==> config.mk <==
export PLATFORM = asap7
export DESIGN_NAME = pwm_multi
export DESIGN_NICKNAME = d
export VERILOG_FILES = /design/src/rtl/pwm_multi.sv
export SDC_FILE = /design/constraint.sdc
export NUM_CORES = 1
export LEC_CHECK = 0
export BUFFER_PORTS_ARGS = -buffer_cell BUFx4_ASAP7_75t_R
export CAP_MARGIN = 20
export CORE_ASPECT_RATIO = 0.5
export CORE_MARGIN = 2
export CORE_UTILIZATION = 54
export CORNER = BC
export CTS_CLUSTER_DIAMETER = 10
export DETAILED_ROUTE_END_ITERATION = 6
export PLACE_DENSITY = 0.74
export SETUP_SLACK_MARGIN = 2.0
export SLEW_MARGIN = 20
export SYNTH_ARGS = -nofsm -noshare
export SYNTH_HDL_FRONTEND = slang
export SYNTH_SLANG_ARGS = --single-unit
==> constraint.sdc <==
# times in ps, capacitances in fF
create_clock -name clk -period 580 [get_ports clk]
set_input_delay 58 -clock clk [delete_from_list [all_inputs] [get_ports clk]]
set_output_delay 58 -clock clk [all_outputs]
set_load 3 [all_outputs]
==> src/rtl/pwm_multi.sv <==
// pwm_multi: multi-channel PWM with shared prescaled period counter, double-buffered duties
// and a communication watchdog that forces all outputs off when duty writes stop.
module pwm_multi #(
  parameter int NUM_CH       = 4,
  parameter int CNT_W        = 7,
  parameter int PRESCALE_W   = 8,
  parameter int WDOG_PERIODS = 16,
  localparam int CH_W        = (NUM_CH > 1) ? $clog2(NUM_CH) : 1,
  localparam int WD_W        = $clog2(WDOG_PERIODS + 1)
) (
  input  logic                  clk,
  input  logic                  reset,
  input  logic                  enable,
  input  logic [PRESCALE_W-1:0] prescale,
  input  logic                  wr_valid,
  input  logic [CH_W-1:0]       wr_ch,
  input  logic [CNT_W-1:0]      wr_duty,
  output logic [NUM_CH-1:0]     pwm_out,
  output logic                  period_start,
  output logic                  failsafe
);
  logic [PRESCALE_W-1:0] ps_q, ps_d, ps_act_q, ps_act_d;
  logic [CNT_W-1:0]      cnt_q, cnt_d;
  logic [CNT_W-1:0]      pending_q [NUM_CH];
  logic [CNT_W-1:0]      pending_d [NUM_CH];
  logic [CNT_W-1:0]      active_q [NUM_CH];
  logic [CNT_W-1:0]      active_d [NUM_CH];
  logic [WD_W-1:0]       wd_q, wd_d;
  logic [NUM_CH-1:0]     pwm_q, pwm_d;
  logic                  start_q, start_d, failsafe_q, failsafe_d, en_q, en_d;
  logic                  tick, bnd, wr_hit, expire;
  // The output is computed from next-state cnt/active so that period_start and the
  // first pwm_out cycle of the new period line up.
  always_comb begin
    tick       = enable && (ps_q == ps_act_q);
    bnd        = enable && (!en_q || (tick && (&cnt_q)));
    wr_hit     = wr_valid && (32'(wr_ch) < NUM_CH);
    expire     = bnd && !wr_hit && (wd_q == WD_W'(WDOG_PERIODS - 1));
    ps_d       = (!enable || bnd || tick) ? '0 : ps_q + 1'b1;
    cnt_d      = (!enable || bnd) ? '0 : cnt_q + CNT_W'(tick);
    ps_act_d   = bnd ? prescale : ps_act_q;
    wd_d       = wr_hit ? '0 : (bnd && wd_q != WD_W'(WDOG_PERIODS)) ? wd_q + 1'b1 : wd_q;
    failsafe_d = wr_hit ? 1'b0 : (failsafe_q || expire);
    start_d    = bnd;
    en_d       = enable;
    for (int c = 0; c < NUM_CH; c++) begin
      pending_d[c] = (wr_hit && wr_ch == CH_W'(c)) ? wr_duty : expire ? '0 : pending_q[c];
      active_d[c]  = !bnd ? active_q[c] : (wr_hit && wr_ch == CH_W'(c)) ? wr_duty : pending_q[c];
      pwm_d[c]     = enable && !failsafe_q && (cnt_d < active_d[c]);
    end
  end
  always_ff @(posedge clk) begin
    if (reset) begin
      ps_q       <= '0;
      ps_act_q   <= '0;
      cnt_q      <= '0;
      pending_q  <= '{default: '0};
      active_q   <= '{default: '0};
      wd_q       <= '0;
      pwm_q      <= '0;
      start_q    <= 1'b0;
      failsafe_q <= 1'b0;
      en_q       <= 1'b0;
    end else begin
      ps_q       <= ps_d;
      ps_act_q   <= ps_act_d;
      cnt_q      <= cnt_d;
      pending_q  <= pending_d;
      active_q   <= active_d;
      wd_q       <= wd_d;
      pwm_q      <= pwm_d;
      start_q    <= start_d;
      failsafe_q <= failsafe_d;
      en_q       <= en_d;
    end
  end
  assign pwm_out      = pwm_q;
  assign period_start = start_q;
  assign failsafe     = failsafe_q;
endmodule

==> asap7_excerpts/config.mk <==
# Some lines of asap7/config.mk
# The design's config.mk overrides what is set with ?=.
export DONT_USE_CELLS          = *x1p*_ASAP7* *xp*_ASAP7*
export DONT_USE_CELLS          += SDF* ICG*
export PLACE_DENSITY ?= 0.60
export MIN_ROUTING_LAYER       ?= M2
export MIN_CLK_ROUTING_LAYER   ?= M4
export MAX_ROUTING_LAYER       ?= M7
==> asap7_excerpts/tech.lef <==
# Some lines of asap7/lef/asap7_tech_1x_201209.lef
LAYER M2
  TYPE ROUTING ;
  DIRECTION HORIZONTAL ;
  WIDTH 0.018 ;
  PITCH 0.045 0.036 ;
END M2
LAYER M3
  TYPE ROUTING ;
  DIRECTION VERTICAL ;
  PITCH 0.036 ;
  WIDTH 0.018 ;
END M3
LAYER M4
  TYPE ROUTING ;
  DIRECTION HORIZONTAL ;
  PITCH 0.048 ;
  WIDTH 0.024 ;
END M4
LAYER M5
  TYPE ROUTING ;
  DIRECTION VERTICAL ;
  PITCH 0.048 ;
  WIDTH 0.024 ;
END M5
LAYER M6
  TYPE ROUTING ;
  DIRECTION HORIZONTAL ;
  PITCH 0.064 ;
  WIDTH 0.032 ;
END M6
LAYER M7
  TYPE ROUTING ;
  DIRECTION VERTICAL ;
  PITCH 0.064 ;
  WIDTH 0.032 ;
  TYPE ROUTING ;
  DIRECTION VERTICAL ;
END M7
# Some lines of asap7/lef/asap7sc7p5t_28_R_1x_220121a.lef
SITE asap7sc7p5t
  CLASS CORE ;
  SIZE 0.054 BY 0.270 ;
END asap7sc7p5t
==> asap7_excerpts/setRC.tcl <==
# Some lines of asap7/setRC.tcl
# kohm/um and fF/um, for estimates until the routed wires are extracted.
set_layer_rc -layer M2 -resistance 4.62311E-02 -capacitance 1.84542E-01
set_layer_rc -layer M3 -resistance 3.63251E-02 -capacitance 1.53955E-01
set_layer_rc -layer M4 -resistance 2.03083E-02 -capacitance 1.89434E-01
set_layer_rc -layer M5 -resistance 1.93005E-02 -capacitance 1.71593E-01
set_layer_rc -layer M6 -resistance 1.18619E-02 -capacitance 1.76146E-01
set_layer_rc -layer M7 -resistance 1.25311E-02 -capacitance 1.47030E-01
set_wire_rc -signal -resistance 3.23151E-02 -capacitance 1.73323E-01
set_wire_rc -clock -resistance 5.13971E-02 -capacitance 1.44549E-01
==> asap7_excerpts/cells.lib <==
/* Excerpt of the cell library that the flow read, with its values unchanged. Cells: for some kinds
   of gate, the type with the most total area after synthesis of the first run. Some cells of the
   worst setup path after synthesis of the first run are included. Delay tables are given for some
   arcs of that path. Where several tables fit an arc's edges, the slowest sets its delay; tables
   that set no delay on this path are left out. The other tables are samples, cut to their first
   index points. Units and nominal conditions, the same in each file, are given once. Other cells,
   attributes and tables are omitted. */
/* asap7/lib/NLDM/asap7sc7p5t_AO_RVT_FF_nldm_211120.lib.gz */
library (asap7sc7p5t_AO_RVT_FF_nldm_211120) {
  delay_model : table_lookup;
  capacitive_load_unit (1,ff);
  leakage_power_unit : "1pW";
  time_unit : "1ps";
  voltage_unit : "1V";
  nom_temperature : 0;
  nom_voltage : 0.77;
  operating_conditions (PVT_0P77V_0C) {
    process : 1;
    temperature : 0;
    voltage : 0.77;
  }
  lu_table_template (delay_template_7x7_x1) {
    variable_1 : input_net_transition;
    variable_2 : total_output_net_capacitance;
  }
  cell (AO21x1_ASAP7_75t_R) {
    area : 0.08748;
    pin (Y) {
      direction : output;
      function : "(A1 * A2) + (B)";
      max_capacitance : 46.08;
      timing () {
        related_pin : "B";
        timing_sense : positive_unate;
        timing_type : combinational;
        when : "(!A1 * A2)";
        cell_fall (delay_template_7x7_x1) {
          index_1 ("5, 10, 20, 40, 80, 160, 320");
          index_2 ("0.72, 1.44, 2.88, 5.76, 11.52, 23.04, 46.08");
          values ( \
            "14.9859, 17.1689, 20.9613, 27.8794, 41.2786, 67.9014, 121.083", \
            "16.1007, 18.2854, 22.0666, 28.9953, 42.4014, 69.0261, 122.209", \
            "18.1893, 20.3957, 24.1997, 31.1317, 44.5267, 71.1549, 124.335", \
            "21.4145, 23.7052, 27.5874, 34.5734, 48.0512, 74.688, 127.859", \
            "26.231, 28.6314, 32.6428, 39.769, 53.2913, 80.0352, 133.199", \
            "33.7709, 36.3984, 40.5847, 47.8101, 61.3779, 88.0961, 141.433", \
            "45.2899, 48.1824, 52.787, 60.49, 74.245, 101.124, 154.347" \
          );
        }
      }
    }
    pin (A1) {
      direction : input;
      capacitance : 0.620008;
      rise_capacitance : 0.620008;
      fall_capacitance : 0.611597;
    }
    pin (A2) {
      direction : input;
      capacitance : 0.634173;
      rise_capacitance : 0.634173;
      fall_capacitance : 0.634001;
    }
    pin (B) {
      direction : input;
      capacitance : 0.634463;
      rise_capacitance : 0.626818;
      fall_capacitance : 0.634463;
    }
  }
}
/* asap7/lib/NLDM/asap7sc7p5t_INVBUF_RVT_FF_nldm_220122.lib.gz */
library (asap7sc7p5t_INVBUF_RVT_FF_nldm_211120) {
  lu_table_template (delay_template_7x7_x1) {
    variable_1 : input_net_transition;
    variable_2 : total_output_net_capacitance;
  }
  cell (BUFx2_ASAP7_75t_R) {
    area : 0.0729;
    pin (Y) {
      direction : output;
      function : "A";
      max_capacitance : 92.16;
      timing () {
        related_pin : "A";
        timing_sense : positive_unate;
        timing_type : combinational;
        cell_rise (delay_template_7x7_x1) {
          index_1 ("5, 10, 20, 40, 80, 160, 320");
          index_2 ("1.44, 2.88, 5.76, 11.52, 23.04, 46.08, 92.16");
          values ( \
            "12.833, 15.1458, 19.2469, 27.0069, 42.2618, 72.6543, 133.354", \
            "14.375, 16.6819, 20.7855, 28.5441, 43.7948, 74.1835, 134.892", \
            "17.1077, 19.4002, 23.4934, 31.2509, 46.5124, 76.8973, 137.61", \
            "20.8177, 23.184, 27.2907, 35.1222, 50.3904, 80.7705, 141.482", \
            "25.6039, 28.1015, 32.3042, 40.0777, 55.4388, 85.8452, 146.558", \
            "31.6728, 34.398, 38.8072, 46.5747, 61.8341, 92.0182, 152.527", \
            "38.4882, 41.6179, 46.4592, 54.3858, 69.8277, 100.137, 160.306" \
          );
        }
      }
    }
    pin (A) {
      direction : input;
      capacitance : 0.577042;
      rise_capacitance : 0.577042;
      fall_capacitance : 0.576706;
    }
  }
}
/* asap7/lib/NLDM/asap7sc7p5t_OA_RVT_FF_nldm_211120.lib.gz */
library (asap7sc7p5t_OA_RVT_FF_nldm_211120) {
  lu_table_template (delay_template_7x7_x1) {
    variable_1 : input_net_transition;
    variable_2 : total_output_net_capacitance;
  }
  cell (OA21x2_ASAP7_75t_R) {
    area : 0.10206;
    pin (Y) {
      direction : output;
      function : "(A1 * B) + (A2 * B)";
      max_capacitance : 92.16;
      timing () {
        related_pin : "A2";
        timing_sense : positive_unate;
        timing_type : combinational;
        cell_fall (delay_template_7x7_x1) {
          index_1 ("5, 10, 20, 40, 80, 160, 320");
          index_2 ("1.44, 2.88, 5.76, 11.52, 23.04, 46.08, 92.16");
          values ( \
            "16.8908, 19.3758, 23.4994, 30.7403, 44.3639, 71.1847, 124.669", \
            "18.2879, 20.7219, 24.8418, 32.0861, 45.7278, 72.5619, 126.048", \
            "21.2878, 23.7336, 27.8441, 35.063, 48.6815, 75.5031, 128.989", \
            "25.9783, 28.526, 32.736, 40.0696, 53.6931, 80.4713, 133.941", \
            "32.7493, 35.4234, 39.6951, 47.078, 60.8561, 87.7316, 141.215", \
            "42.1868, 45.1017, 49.6483, 57.189, 70.8879, 97.8209, 151.503", \
            "55.9443, 59.1944, 64.178, 72.1613, 86.1501, 112.922, 166.247" \
          );
        }
      }
    }
    pin (A1) {
      direction : input;
      capacitance : 0.618357;
      rise_capacitance : 0.61012;
      fall_capacitance : 0.618357;
    }
    pin (A2) {
      direction : input;
      capacitance : 0.64849;
      rise_capacitance : 0.64849;
      fall_capacitance : 0.648421;
    }
    pin (B) {
      direction : input;
      capacitance : 0.636321;
      rise_capacitance : 0.636321;
      fall_capacitance : 0.629252;
    }
  }
}
/* asap7/lib/NLDM/asap7sc7p5t_SIMPLE_RVT_FF_nldm_211120.lib.gz */
library (asap7sc7p5t_SIMPLE_RVT_FF_nldm_250407) {
  cell (AND2x2_ASAP7_75t_R) {
    area : 0.08748;
    cell_leakage_power : 91.3895;
    leakage_power () {
      value : 91.3895;
    }
    pin (Y) {
      direction : output;
      function : "(A * B)";
      max_capacitance : 92.16;
    }
    pin (A) {
      direction : input;
      capacitance : 0.565527;
      rise_capacitance : 0.565527;
      fall_capacitance : 0.554236;
    }
    pin (B) {
      direction : input;
      capacitance : 0.577011;
      rise_capacitance : 0.576139;
      fall_capacitance : 0.577011;
    }
  }
  cell (NOR2x1_ASAP7_75t_R) {
    area : 0.08748;
    cell_leakage_power : 45.8729;
    leakage_power () {
      value : 45.8729;
    }
    pin (Y) {
      direction : output;
      function : "(!A * !B)";
      max_capacitance : 46.08;
    }
    pin (A) {
      direction : input;
      capacitance : 1.08944;
      rise_capacitance : 1.05275;
      fall_capacitance : 1.08944;
    }
    pin (B) {
      direction : input;
      capacitance : 1.10419;
      rise_capacitance : 1.10419;
      fall_capacitance : 1.10223;
    }
  }
}
/* asap7/lib/NLDM/asap7sc7p5t_SEQ_RVT_FF_nldm_220123.lib */
library (asap7sc7p5t_SEQ_RVT_FF_nldm_220123) {
  power_lut_template (passive_power_template_7x1) {
    variable_1 : input_transition_time;
  }
  cell (DFFHQNx1_ASAP7_75t_R) {
    area : 0.2916;
    leakage_power () {
      value : 150.698;
    }
    pin (QN) {
      direction : output;
      function : "IQN";
      max_capacitance : 46.08;
    }
    pin (CLK) {
      direction : input;
      capacitance : 0.52201;
      rise_capacitance : 0.517449;
      fall_capacitance : 0.52201;
      internal_power () {
        when : "(!D * !QN)";
        fall_power (passive_power_template_7x1) {
          index_1 ("5, 10");
          values ( \
            "0.729938, 0.724046" \
          );
        }
      }
    }
    pin (D) {
      direction : input;
      capacitance : 0.62135;
      rise_capacitance : 0.62135;
      fall_capacitance : 0.619256;
    }
    ff (IQN,IQNN) {
      clocked_on : "CLK";
      next_state : "!D";
    }
  }
}
Cells and area after synthesis of the first run, for the excerpt's cell types

Cells by type:

| cell type        | number | area (µm²) |
|---|---|---|
| DFFHQNx1         | 91     | 26.536 |
| AND2x2           | 47     | 4.112 |
| NOR2x1           | 44     | 3.849 |
| AO21x1           | 42     | 3.674 |
| BUFx2            | 12     | 0.875 |
| OA21x2           | 6      | 0.612 |
| other types (29) | 250    | 28.387 |
| total            | 492    | 68.045 |

Cell delays on the worst setup path before layout of the first run

No wires, ideal clock.

Path kind: input-to-reg
Arrival at the input port: 58.0 ps

Arcs:

| cell type | pins    | edge in and out | input transition (ps) | fanout | load (fF) | arc delay (ps) |
|---|---|---|---|---|---|---|
| BUFx2     | A -> Y  | rise -> rise    | 0.0                   | 6      | 4.90      | 16.5 |
| INVx1     | A -> Y  | rise -> fall    | 17.5                  | 3      | 1.76      | 10.5 |
| AO221x1   | C -> Y  | fall -> fall    | 12.9                  | 1      | 0.57      | 22.2 |
| OR5x1     | A -> Y  | fall -> fall    | 8.2                   | 1      | 0.69      | 25.3 |
| BUFx3     | A -> Y  | fall -> fall    | 11.2                  | 6      | 5.45      | 18.2 |
| OA21x2    | A2 -> Y | fall -> fall    | 12.3                  | 1      | 0.63      | 17.6 |
| OR4x1     | D -> Y  | fall -> fall    | 6.2                   | 1      | 0.69      | 25.6 |
| BUFx3     | A -> Y  | fall -> fall    | 9.9                   | 9      | 7.64      | 19.7 |
| AO21x1    | B -> Y  | fall -> fall    | 15.8                  | 1      | 1.08      | 18.4 |
| MAJx2     | C -> Y  | fall -> fall    | 9.0                   | 1      | 0.58      | 19.0 |
| AND2x2    | B -> Y  | fall -> fall    | 7.4                   | 1      | 0.44      | 13.1 |
| OA211x2   | C -> Y  | fall -> fall    | 5.1                   | 1      | 0.62      | 25.5 |

Data arrival time: 289.6 ps
Data required time: 569.9 ps
Slack: 280.3 ps

==> metrics.md, run 1 <==
| Metric | Value |
|---|---|
| Post-Syn Nets | 513 |
| Dpl hpwl | roughly 800 um |
| H-tree levels | 3 |
| Finished layout cell area | 71.82 um2 |
| Largest family of logic cells by synthesized area | simple AND/OR/NAND/NOR gates |
| Clock root buffer | BUFx4 |
| Post-route ant nets | 0 |
| Commonest non-fill, non-tap cell in the layout | DFFHQNx1 |
| Ys Warns | 1 |
| CTS Hold Bufs | 0 |
| Cells after synthesis | roughly 490 |
| Clock share of power | 0.289 |
| Worst r2r src | ps_q[1] |
| Clk_skew | 4.589 ps |
| # port buffers | 26 |
| Hold Path End | wd_q[3] |
| Worst-path clk slew | 23 ps |
| Vias in the first global route | 3603 |
| Post-layout util | 0.6004 |
| First-pass GRT wire length | 1.793 mm |
| Achievable Freq | about 2.5 GHz |
| Synth top area cells | DFFHQNx1, AND2x2, NOR2x1, AO21x1, NAND2x1 |
| RSZ-0062 raised after global routing | no |
| Sink Count | 91 |
| Initial Utilization | 0.5689 |
| Compound-Gate Fraction of Synth Area | 0.1746 |
| Post-synthesis area per instance | between 0.1 and 0.15 um2 |
| Final setup viols | 0 |
| Simple-gate portion of the synthesized area | 0.2953 |
| Cts bufs inserted | 9 |
| Vias/cell | roughly 7.2 |
| Post-synth top area share | 0.3900 |
| Pleak | 44.09 nW |
| Status | completed |
| CTS tree | done |
| Synthesized cell area | between 60 and 70 um2 |
| Final nets | 527 |
| CP required | around 630 ps |
| Yosys cell types | 35 |
| Critical Path AT | 451 ps |
| Int Power | 342.7 uW |
| Number of filler cells placed in the layout | 655 |
| Psw | between 100 and 150 uW |
| Worst relative slew slack | 0.5239 |
| Peak supply drop | 1.841 mV |
| Die area | 237.3 um2 |
| Final Power | 492.4 uW |
| Max-cap viol count | 0 |
| Post_cts resized | 0 |
| Fin. max-slew vios | 0 |
| HP Start | wr_valid |
| Drt drc | 0 |
| Clock Path Buffers | 2 |
| Worst-margin pin slew | 152.3 ps |
| Total grt overflow | 0 |
| Postcts setup bufs | 0 |
| Sequential Power Share | 0.518 |
| XOR/XNOR share of the synthesized area | 0.06621 |
| Hold crit path type | in2reg |
| TritonRoute pass-1 iters | 2 |
| Antenna diode count | 0 |
| Final WL | 1.095 mm |
| Crit. Startpoint | ps_q[1] |
| Die width | roughly 20 um |
| Logic pwr share | 0.192 |
| Clock Latency Late Sink | 50 ps |
| Total GRT Usage | 0.05895 |
| Iteration-0 DRC Markers | 100 |
| Largest net degree at the start of global routing | 49 |
| CP Launch Type | flop |
| Synth Register Bits | ~90 |
| CP Capture Type | flop |
| Crit Reg-Reg Endpoint | pending_q[6] |
| Most frequent cells in the layout | DFFHQNx1, AND2x2, NOR2x1 |
| Crit-path max FO | 48 |
| Routed via count | 4062 |
| Period Utilization, post-route | 0.6953 |
| Sw Ratio | 0.3038 |
| Tmin final | between 400 and 500 ps |
| Hold Crit Depth | 3 |
| Setup TNS | 0 ps |
| Crit Path Category | reg2reg |
| Post-DP Area | 69.94 um2 |
| Power Density | 6855 mW/mm2 |
| Flop-to-flop setup slack | 177 ps |
| Post-synthesis adder-cell area fraction | 0.02314 |
| Layout area overhead | 5.549% |
| Hold Fails Final Rpt | 0 |
| Routability cong. | 0.5489 |
| Die H | 11.94 um |
| Core box area | 119.6 um2 |
| Num rows | 28 |
| Seq/Total Area, Yosys | 0.3900 |
| Synth area leader | DFFHQNx1 |
| Io pins | 27 |
| Share of cells above drive strength 1 | 0.3640 |
| Routed wire per std cell | 1.931 um |
| Worst reg-to-reg path cell count | 11 |
==> state kept, by name, indices dropped and copies added (netlist names) <==
signal,cells
pending_q,28
cnt_q,7
ps_act_q,8
period_start,1
wd_q,5
en_q,1
failsafe,1
active_q,28
ps_q,8
pwm_out,4
==> layer usage <==
| layer | global-route usage | vias up | routed length [um] | share of wire |
|---|---|---|---|---|
| M1 | - | 1673 | - | - |
| M2 | 0.1605 | 2224 | 557 | 0.51 |
| M3 | 0.09452 | 139 | 445 | 0.41 |
| M4 | 0.01991 | 26 | 68 | 0.062 |
| M5 | 0.01358 | 0 | 23 | 0.021 |
| M6 | 0 | 0 | 0 | 0 |
| M7 | 0 | - | 0 | 0 |
==> power groups by stage <==
stage | sequential, mW | combinational, mW | clock, mW
after floorplan | 0.264 | 0.0830 | 0
after detailed placement | 0.265 | 0.0945 | 0
after global placement | 0.265 | 0.0940 | 0
after global routing | 0.256 | 0.0990 | 0.151
after CTS | 0.255 | 0.0947 | 0.145
final | 0.255 | 0.0946 | 0.143
==> cell usage after synthesis <==
| cell type | n |
|---|---|
| DFFHQNx1 | 91 |
| AND2x2 | 47 |
| NOR2x1 | 44 |
| AO21x1 | 42 |
| NAND2x1 | 41 |
| AND3x1 | 23 |
| INVx1 | 19 |
| NOR2x2 | 19 |
| OA211x2 | 16 |
| OR3x1 | 16 |
| XOR2x2 | 15 |
| AOI211x1 | 12 |
| BUFx2 | 12 |
| MAJx2 | 12 |
| XNOR2x2 | 12 |
| AOI21x1 | 11 |
| OAI21x1 | 11 |
| OR2x2 | 11 |
| BUFx3 | 7 |
| OA21x2 | 6 |
| OR4x1 | 4 |
| BUFx6f | 3 |
| NAND3x1 | 3 |
| AO211x2 | 2 |
| BUFx12f | 2 |
| OR5x1 | 2 |
| AND5x1 | 1 |
| AO221x1 | 1 |
| AO222x2 | 1 |
| AO22x1 | 1 |
| BUFx4f | 1 |
| INVx2 | 1 |
| NOR3x1 | 1 |
| OAI22x1 | 1 |
| XOR2x1 | 1 |
==> critical path: stages (launching register included) <==
cell and delay [ps]:
DFFHQNx1 50, INVx1 19, AO222x2 32, OR5x1 51, OA21x2 24, BUFx3 39
OR3x1 37, OR2x2 24, NOR2x2 14, AO21x1 15, BUFx3 49, NOR2x1 22
==> cell type report <==
class	instances	area, um2	area share
repair buffers	28	2.829	0.03938
flip-flops and latches	91	26.54	0.3695
clock inverters	7	0.9623	0.01340
clock buffers	9	0.9185	0.01279
multi-input cells	356	38.05	0.5298
inverters	20	0.8894	0.01238
well taps	56	1.633	0.02274
==> through the flow <==
stage	worst slack [ps]	cells	hold WS, ps
floorplan	280.3	492	40.63
global placement	180.0	551	41.69
detailed placement	174.2	551	41.89
CTS	178.8	567	26.40
global route	165.7	567	25.32
finish	176.7	567	26.91
==> worst max path at each step <==
stage,endpoint,slack [ps],cells past startpoint
3_5_place_dp,pending_q[6],174,11
2_1_floorplan,pwm_out[2],280,12
6_report,pending_q[6],177,11
3_3_place_gp,pending_q[13],180,11
5_1_grt,pending_q[6],166,11
4_1_cts,pending_q[6],179,11
==> logic make-up (layout without fill, tap and decap cells) <==
kind of cell | Yosys count | in the layout
XOR/XNOR | 28 | 28
buffers and inverters | 45 | 64
adder cells (fa/ha/maj) | 12 | 12
flip-flops | 91 | 91
AO/OA/AOI/OAI | 104 | 104
AND/OR/NAND/NOR | 212 | 212
(Power assumes the default switching activity.)
==> run 2: changes to the inputs <==
--- a/config.mk
+++ b/config.mk
@@ -5,6 +5,7 @@
 export SDC_FILE = /design/constraint.sdc
 export NUM_CORES = 1
 export LEC_CHECK = 0
+export ABC_AREA = 1
 export BUFFER_PORTS_ARGS = -buffer_cell BUFx4_ASAP7_75t_R
 export CAP_MARGIN = 20
 export CORE_ASPECT_RATIO = 0.5
@@ -13,7 +14,7 @@
 export CORNER = BC
 export CTS_CLUSTER_DIAMETER = 10
 export DETAILED_ROUTE_END_ITERATION = 6
-export PLACE_DENSITY = 0.74
+export PLACE_DENSITY = 0.73
 export SETUP_SLACK_MARGIN = 2.0
 export SLEW_MARGIN = 20
 export SYNTH_ARGS = -nofsm -noshare
==> constraint.sdc (replaced) <==
# times in ps, capacitances in fF
create_clock -name clk -period 400 [get_ports clk]
set_input_delay 40 -clock clk [delete_from_list [all_inputs] [get_ports clk]]
set_output_delay 40 -clock clk [all_outputs]
set_load 3 [all_outputs]
==> metrics.md, run 2 <==
| Metric | Value |
|---|---|
| Status | completed |
| Post-synth top cells | DFFHQNx1, NOR2x1, NAND2x1 |
| Hold crit path type | in2reg |
| Largest registers | active_q (28), pending_q (28) |
| Synth Flop Type | DFFHQNx1 |
| Critical Path AT | 367 ps |
| Cts bufs inserted | 9 |
| Routability cong. | ~0.55 |
| Dpl ws | 65.91 ps |
| Iteration-0 DRC Markers | approximately 110 |
| Total GRT Usage | 0.06474 |
| Peak supply drop | 2.443 mV |
| Max-cap viol count | 0 |
| CTS tree | done |
| Worst-path clk slew | 23 ps |
| Crit Path Category | reg2reg |
| Drt drc | 0 |
| Setup slack after layout | 74.96 ps |
| RSZ-0062 raised after global routing | no |
| CP Capture Type | flop |
| Clock root buffer | BUFx4 |
| Hold Path End | ps_act_q[4] |
| Initial Utilization | 0.5645 |
| HP Start | prescale[4] |
| Largest net degree at the start of global routing | 45 |
| Critical path buffers and inverters | 1 |
| Dpl hpwl | 1.100 mm |
| # port buffers | 26 |
| Final WL | 1.421 mm |
| Layout area overhead | 5.892% |
| Io pins | 27 |
| Cells after synthesis | approximately 650 |
| Crit-path max FO | 13 |
| Ys Warns | 1 |
| Commonest non-fill, non-tap cell in the layout | DFFHQNx1 |
| Period Utilization, post-route | 0.8126 |
| Post-synthesis area per instance | between 0.1 and 0.15 um2 |
| Sink Count | 91 |
| Worst relative slew slack | 0.5236 |
| Power Density | between 9000 and 10000 mW/mm2 |
| Clk_skew | 4.321 ps |
| Worst-margin pin slew | 152.4 ps |
| Delay of the slowest cell on the worst path | between 50 and 60 ps |
| Crit path cell chain | XOR2x1, NOR2x2, NAND2x2, NOR3x2, AOI21x1, NOR2x2, BUFx6f, NAND2x2, NAND2x2, NAND2x1, AOI21x1, NAND2x2, NOR2x2, NOR2x2 |
| Vias/cell | 7.104 |
| Post_cts resized | 0 |
| CP Launch Type | flop |
| H-tree levels | 3 |
| Synth async-reset ratio | 0 |
| Share of cells above drive strength 1 | 0.2616 |
| CP required | 442 ps |
| Post-route ant nets | 0 |
| Crit Reg-Reg Endpoint | pwm_out[3] |
| Worst r2r src | ps_q[0] |
| Most frequent cells in the layout | DFFHQNx1, NOR2x1, NAND2x1 |
| Postcts setup bufs | 0 |
| Clock Latency Late Sink | 50 ps |
| Yosys cell types | 33 |
| Worst reg-to-reg path cell count | 14 |
| Final setup viols | 0 |
| Critical-path cell with the highest stage delay | DFFHQNx1 |
| Final Power | 802.4 uW |
| Achievable Freq | 3.077 GHz |
| Synth top area cells | DFFHQNx1, NOR2x1, NAND2x1, AND3x1, NAND2x2 |
| Die area | ~270 um2 |
| Family with the most delay on the worst path | simple AND/OR/NAND/NOR gates |
| Synth area leader | DFFHQNx1 |
| Core box area | about 150 um2 |
| TritonRoute pass-1 iters | 4 |
| Tmin final | 325.0 ps |
| Antenna diode count | 0 |
| Hold Crit Depth | 2 |
| Die width | 21.44 um |
| Pleak | 56.85 nW |
| First-pass GRT wire length | 2.327 mm |
| Vias in the first global route | 4822 |
| Clock Path Buffers | 2 |
| Seq/Total Area, Yosys | 0.3230 |
| Post-Syn Nets | 668 |
| Num rows | 31 |
| Routed via count | 5193 |
| Die H | approximately 13 um |
| Hold Fails Final Rpt | 0 |
| Routed wire per std cell | 1.944 um |
| Total grt overflow | 0 |
| Synthesized cell area | 82.16 um2 |
| Most frequent cell after synthesis | DFFHQNx1 |
| Final nets | roughly 690 |
| Post-synth top area share | 0.3230 |
| Fin. max-slew vios | 0 |
| Flop-to-flop setup slack | roughly 75 ps |
| CTS Hold Bufs | 0 |
| Synth Register Bits | between 90 and 100 |
| Setup TNS | 0 ps |
## run 2: changes by cell type after synthesis, moves of 28 or more
| cell | previous run | this run |
|---|---|---|
| INVx1 | 19 | 66 |
| NAND2x2 | 0 | 36 |
| NAND2x1 | 41 | 69 |
| NOR2x1 | 44 | 75 |
| AND3x1 | 23 | 64 |
| AND2x2 | 47 | 19 |
## run 2: worst register-to-register path: stages, from the launching register on
cell,delay (ps)
DFFHQNx1,59
XOR2x1,28
NOR2x2,12
NAND2x2,15
NOR3x2,12
AOI21x1,34
NOR2x2,41
BUFx6f,38
NAND2x2,16
NAND2x2,10
NAND2x1,12
AOI21x1,14
NAND2x2,11
NOR2x2,10
NOR2x2,7
## run 2: worst max-delay path by stage
| stage | startpoint | endpoint | slack [ps] | cells after the start |
|---|---|---|---|---|
| after global placement | enable | pwm_out[3] | 70 | 13 |
| final | ps_q[0] | pwm_out[3] | 75 | 14 |
| after global routing | ps_q[0] | pwm_out[3] | 62 | 14 |
| after CTS | ps_q[0] | pwm_out[3] | 79 | 14 |
| after detailed placement | enable | pwm_out[3] | 66 | 13 |
| after floorplan | ps_q[0] | pwm_out[0] | 121 | 15 |
## run 2: cell type report
class / instances / area (um2)
tap: 62 / 1.808
multi-input combinational: 454 / 49.25
sequential: 91 / 26.54
clock buffer: 13 / 2.143
timing repair buffer: 33 / 3.324
inverter: 76 / 3.514
clock inverter: 2 / 0.4228
fill: 772 / 58.54
## run 2: cell families after synthesis
| group | after synthesis | share of synthesized area |
|---|---|---|
| AOI/OAI and AO/OA | 125 | 0.1656 |
| and+or+nand+nor | 304 | 0.3833 |
| DFF | 91 | 0.3230 |
| buffers and inverters | 102 | 0.07755 |
| xor gates and xnor gates | 25 | 0.05058 |
## run 2: stage by stage
stage | instance area (um2) | instances | hold slack, ps | utilization
2_1_floorplan | 82.16 | 647 | 37.33 | -
3_3_place_gp | 84.43 | 716 | 45.04 | 0.5801
3_5_place_dp | 84.43 | 716 | 45.81 | 0.5801
4_1_cts | 87.00 | 731 | 12.27 | 0.5978
5_1_grt | 87.00 | 731 | 10.42 | 0.5978
6_report | 87.00 | 731 | 13.03 | 0.5978
## run 2: report_power, final
part	internal [mW]	leakage (nW)	switching, mW
Combinational	0.0645	39.9	0.0964
Sequential	0.357	14.9	0.00894
Clock	0.147	2.09	0.128
Total	0.569	56.9	0.233
## run 2: routing by layer
layer	routed length, um	share of wire	track usage	up-vias
M6	0	0	0	0
M3	662	0.47	0.1233	214
M4	99	0.070	0.01591	26
M2	632	0.44	0.1617	2861
M1	-	-	-	2092
M5	27	0.019	0.01262	0
M7	0	0	0	-
==> run 3: changes to the inputs <==
==> constraint.sdc (replaced) <==
# times in ps, capacitances in fF
create_clock -name clk -period 340 [get_ports clk]
set_input_delay 34 -clock clk [delete_from_list [all_inputs] [get_ports clk]]
set_output_delay 34 -clock clk [all_outputs]
set_load 3 [all_outputs]
==> metrics.md, run 3 (synthesis gave the netlist of run 2 again) <==
| Metric | Value |
|---|---|
| Post-route ant nets | 0 |
| Pleak | around 57 nW |
| CP Launch Type | flop |
| Final setup viols | 0 |
| Tmin final | 306.7 ps |
| Iteration-0 DRC Markers | between 150 and 200 |
| Worst-margin pin slew | 105.9 ps |
| Clock Path Buffers | 2 |
| Status | completed |
| Vias in the first global route | 4731 |
| Hold crit path type | in2reg |
| Dpl hpwl | 1.095 mm |
| Largest net degree at the start of global routing | 53 |
| Postcts setup bufs | 0 |
| Die width | roughly 21 um |
| Final WL | between 1 and 1.5 mm |
| Flop-to-flop setup slack | 33 ps |
| Max-cap viol count | 0 |
| Layout area overhead | 6.336% |
| H-tree levels | 3 |
| Cts bufs inserted | 9 |
| Non-filler cells, final | approximately 740 |
| Clock Latency Late Sink | 51 ps |
| Clk_skew | 4.108 ps |
| Sink Count | 91 |
| CTS Hold Bufs | 0 |
| Final nets | between 600 and 700 |
| Num rows | 31 |
| Core box area | 145.5 um2 |
| Crit-path max FO | 12 |
| Critical Path AT | between 300 and 400 ps |
| TritonRoute pass-1 iters | 4 |
| First-pass GRT wire length | 2.311 mm |
| Total GRT Usage | 0.06455 |
| Crit Path Category | reg2reg |
| Vias/cell | a little under 7 |
| Drt drc | 0 |
| Setup slack after layout | 33.33 ps |
| Routability cong. | about 0.56 |
| Setup TNS | 0 ps |
| Initial Utilization | 0.5645 |
| Die area | 272.8 um2 |
| Number of filler cells placed in the layout | 767 |
| Hold Fails Final Rpt | 0 |
| Clock root buffer | BUFx4 |
| Hold WS | ~7.2 ps |
| Worst relative slew slack | 0.6690 |
| RSZ-0062 raised after global routing | no |
| Final Power | 898.9 uW |
| Peak supply drop | between 2 and 3 mV |
| Post_cts resized | 0 |
| Share of cells above drive strength 1 | 0.2692 |
| Period Utilization, post-route | 0.9020 |
| Power Density | between 10000 and 15000 mW/mm2 |
| Routed wire per std cell | about 1.9 um |
| DP Cell Count | 722 |
| # port buffers | 26 |
| Largest registers | active_q (28), pending_q (28) |
| Die H | 12.72 um |
| Antenna diode count | 0 |
| CP required | 383 ps |
| CTS tree | done |
| Total grt overflow | 0 |
| Io pins | 27 |
| Routed via count | 5136 |
| Most frequent cells in the layout | DFFHQNx1, NOR2x1, NAND2x1 |
| Achievable Freq | 3.261 GHz |
| CP Capture Type | flop |
| Commonest non-fill, non-tap cell in the layout | DFFHQNx1 |
| Fin. max-slew vios | 0 |
| Worst-path clk slew | 23 ps |
| Dpl ws | ~33 ps |
## run 3: changes by cell type in the layout (fill, tap and decap cells not counted)
cell,change
BUFx12,-1
BUFx2,+1
BUFx24,-1
BUFx3,+5
BUFx4f,-1
BUFx6f,+1
CKINVDCx6p67,+1
INVx3,+2
## run 3: critical path: stages, from the launching register on
cell and delay [ps]:
DFFHQNx1 57, XOR2x1 30, NOR2x2 12, NAND2x2 10, NOR2x1 9, AOI211x1 43
INVx3 20, AOI21x1 19, NAND2x2 34, XOR2x2 31, NAND2x2 11, NOR2x2 10
NOR2x2 7
## run 3: metal layers
metal  vias to the layer above  GRT usage  wire length [um]
M1                        2105          -                 -
M2                        2829     0.1627               642
M3                         174     0.1189               641
M4                          28    0.01847                92
M5                           0    0.01365                28
M6                           0          0                 0
M7                           -          0                 0
## run 3: through the flow
stage               area [um2]    util
finish                   87.36  0.6003
global route             87.36  0.6003
CTS                      87.36  0.6003
detailed placement       85.02  0.5842
global placement         85.02  0.5842
floorplan                82.16       -
## run 3: report_power, final
group          leakage [nW]  internal [mW]  switching (mW)
Combinational          40.6         0.0774           0.113
Sequential             14.9          0.420          0.0105
Clock                  1.57          0.119           0.159
Total                  57.0          0.616           0.283
## run 3: path summary, 6_finish.rpt
path                from     endpoint  cells past startpoint
max              ps_q[0]   pwm_out[3]                     12
min          prescale[4]  ps_act_q[4]                      2
max reg2reg      ps_q[0]   pwm_out[3]                     12
min reg2reg  active_q[7]  active_q[7]                      2
## run 3: layout make-up
class	count	area [um2]	share of cell area
Timing Repair Buffer	39	3.907	0.04473
Inverter	76	3.514	0.04022
Clock inverter	5	0.9185	0.01051
Multi-Input combinational cell	454	49.25	0.5638
Clock buffer	11	1.429	0.01636
Sequential cell	91	26.54	0.3037
Tap cell	62	1.808	0.02069
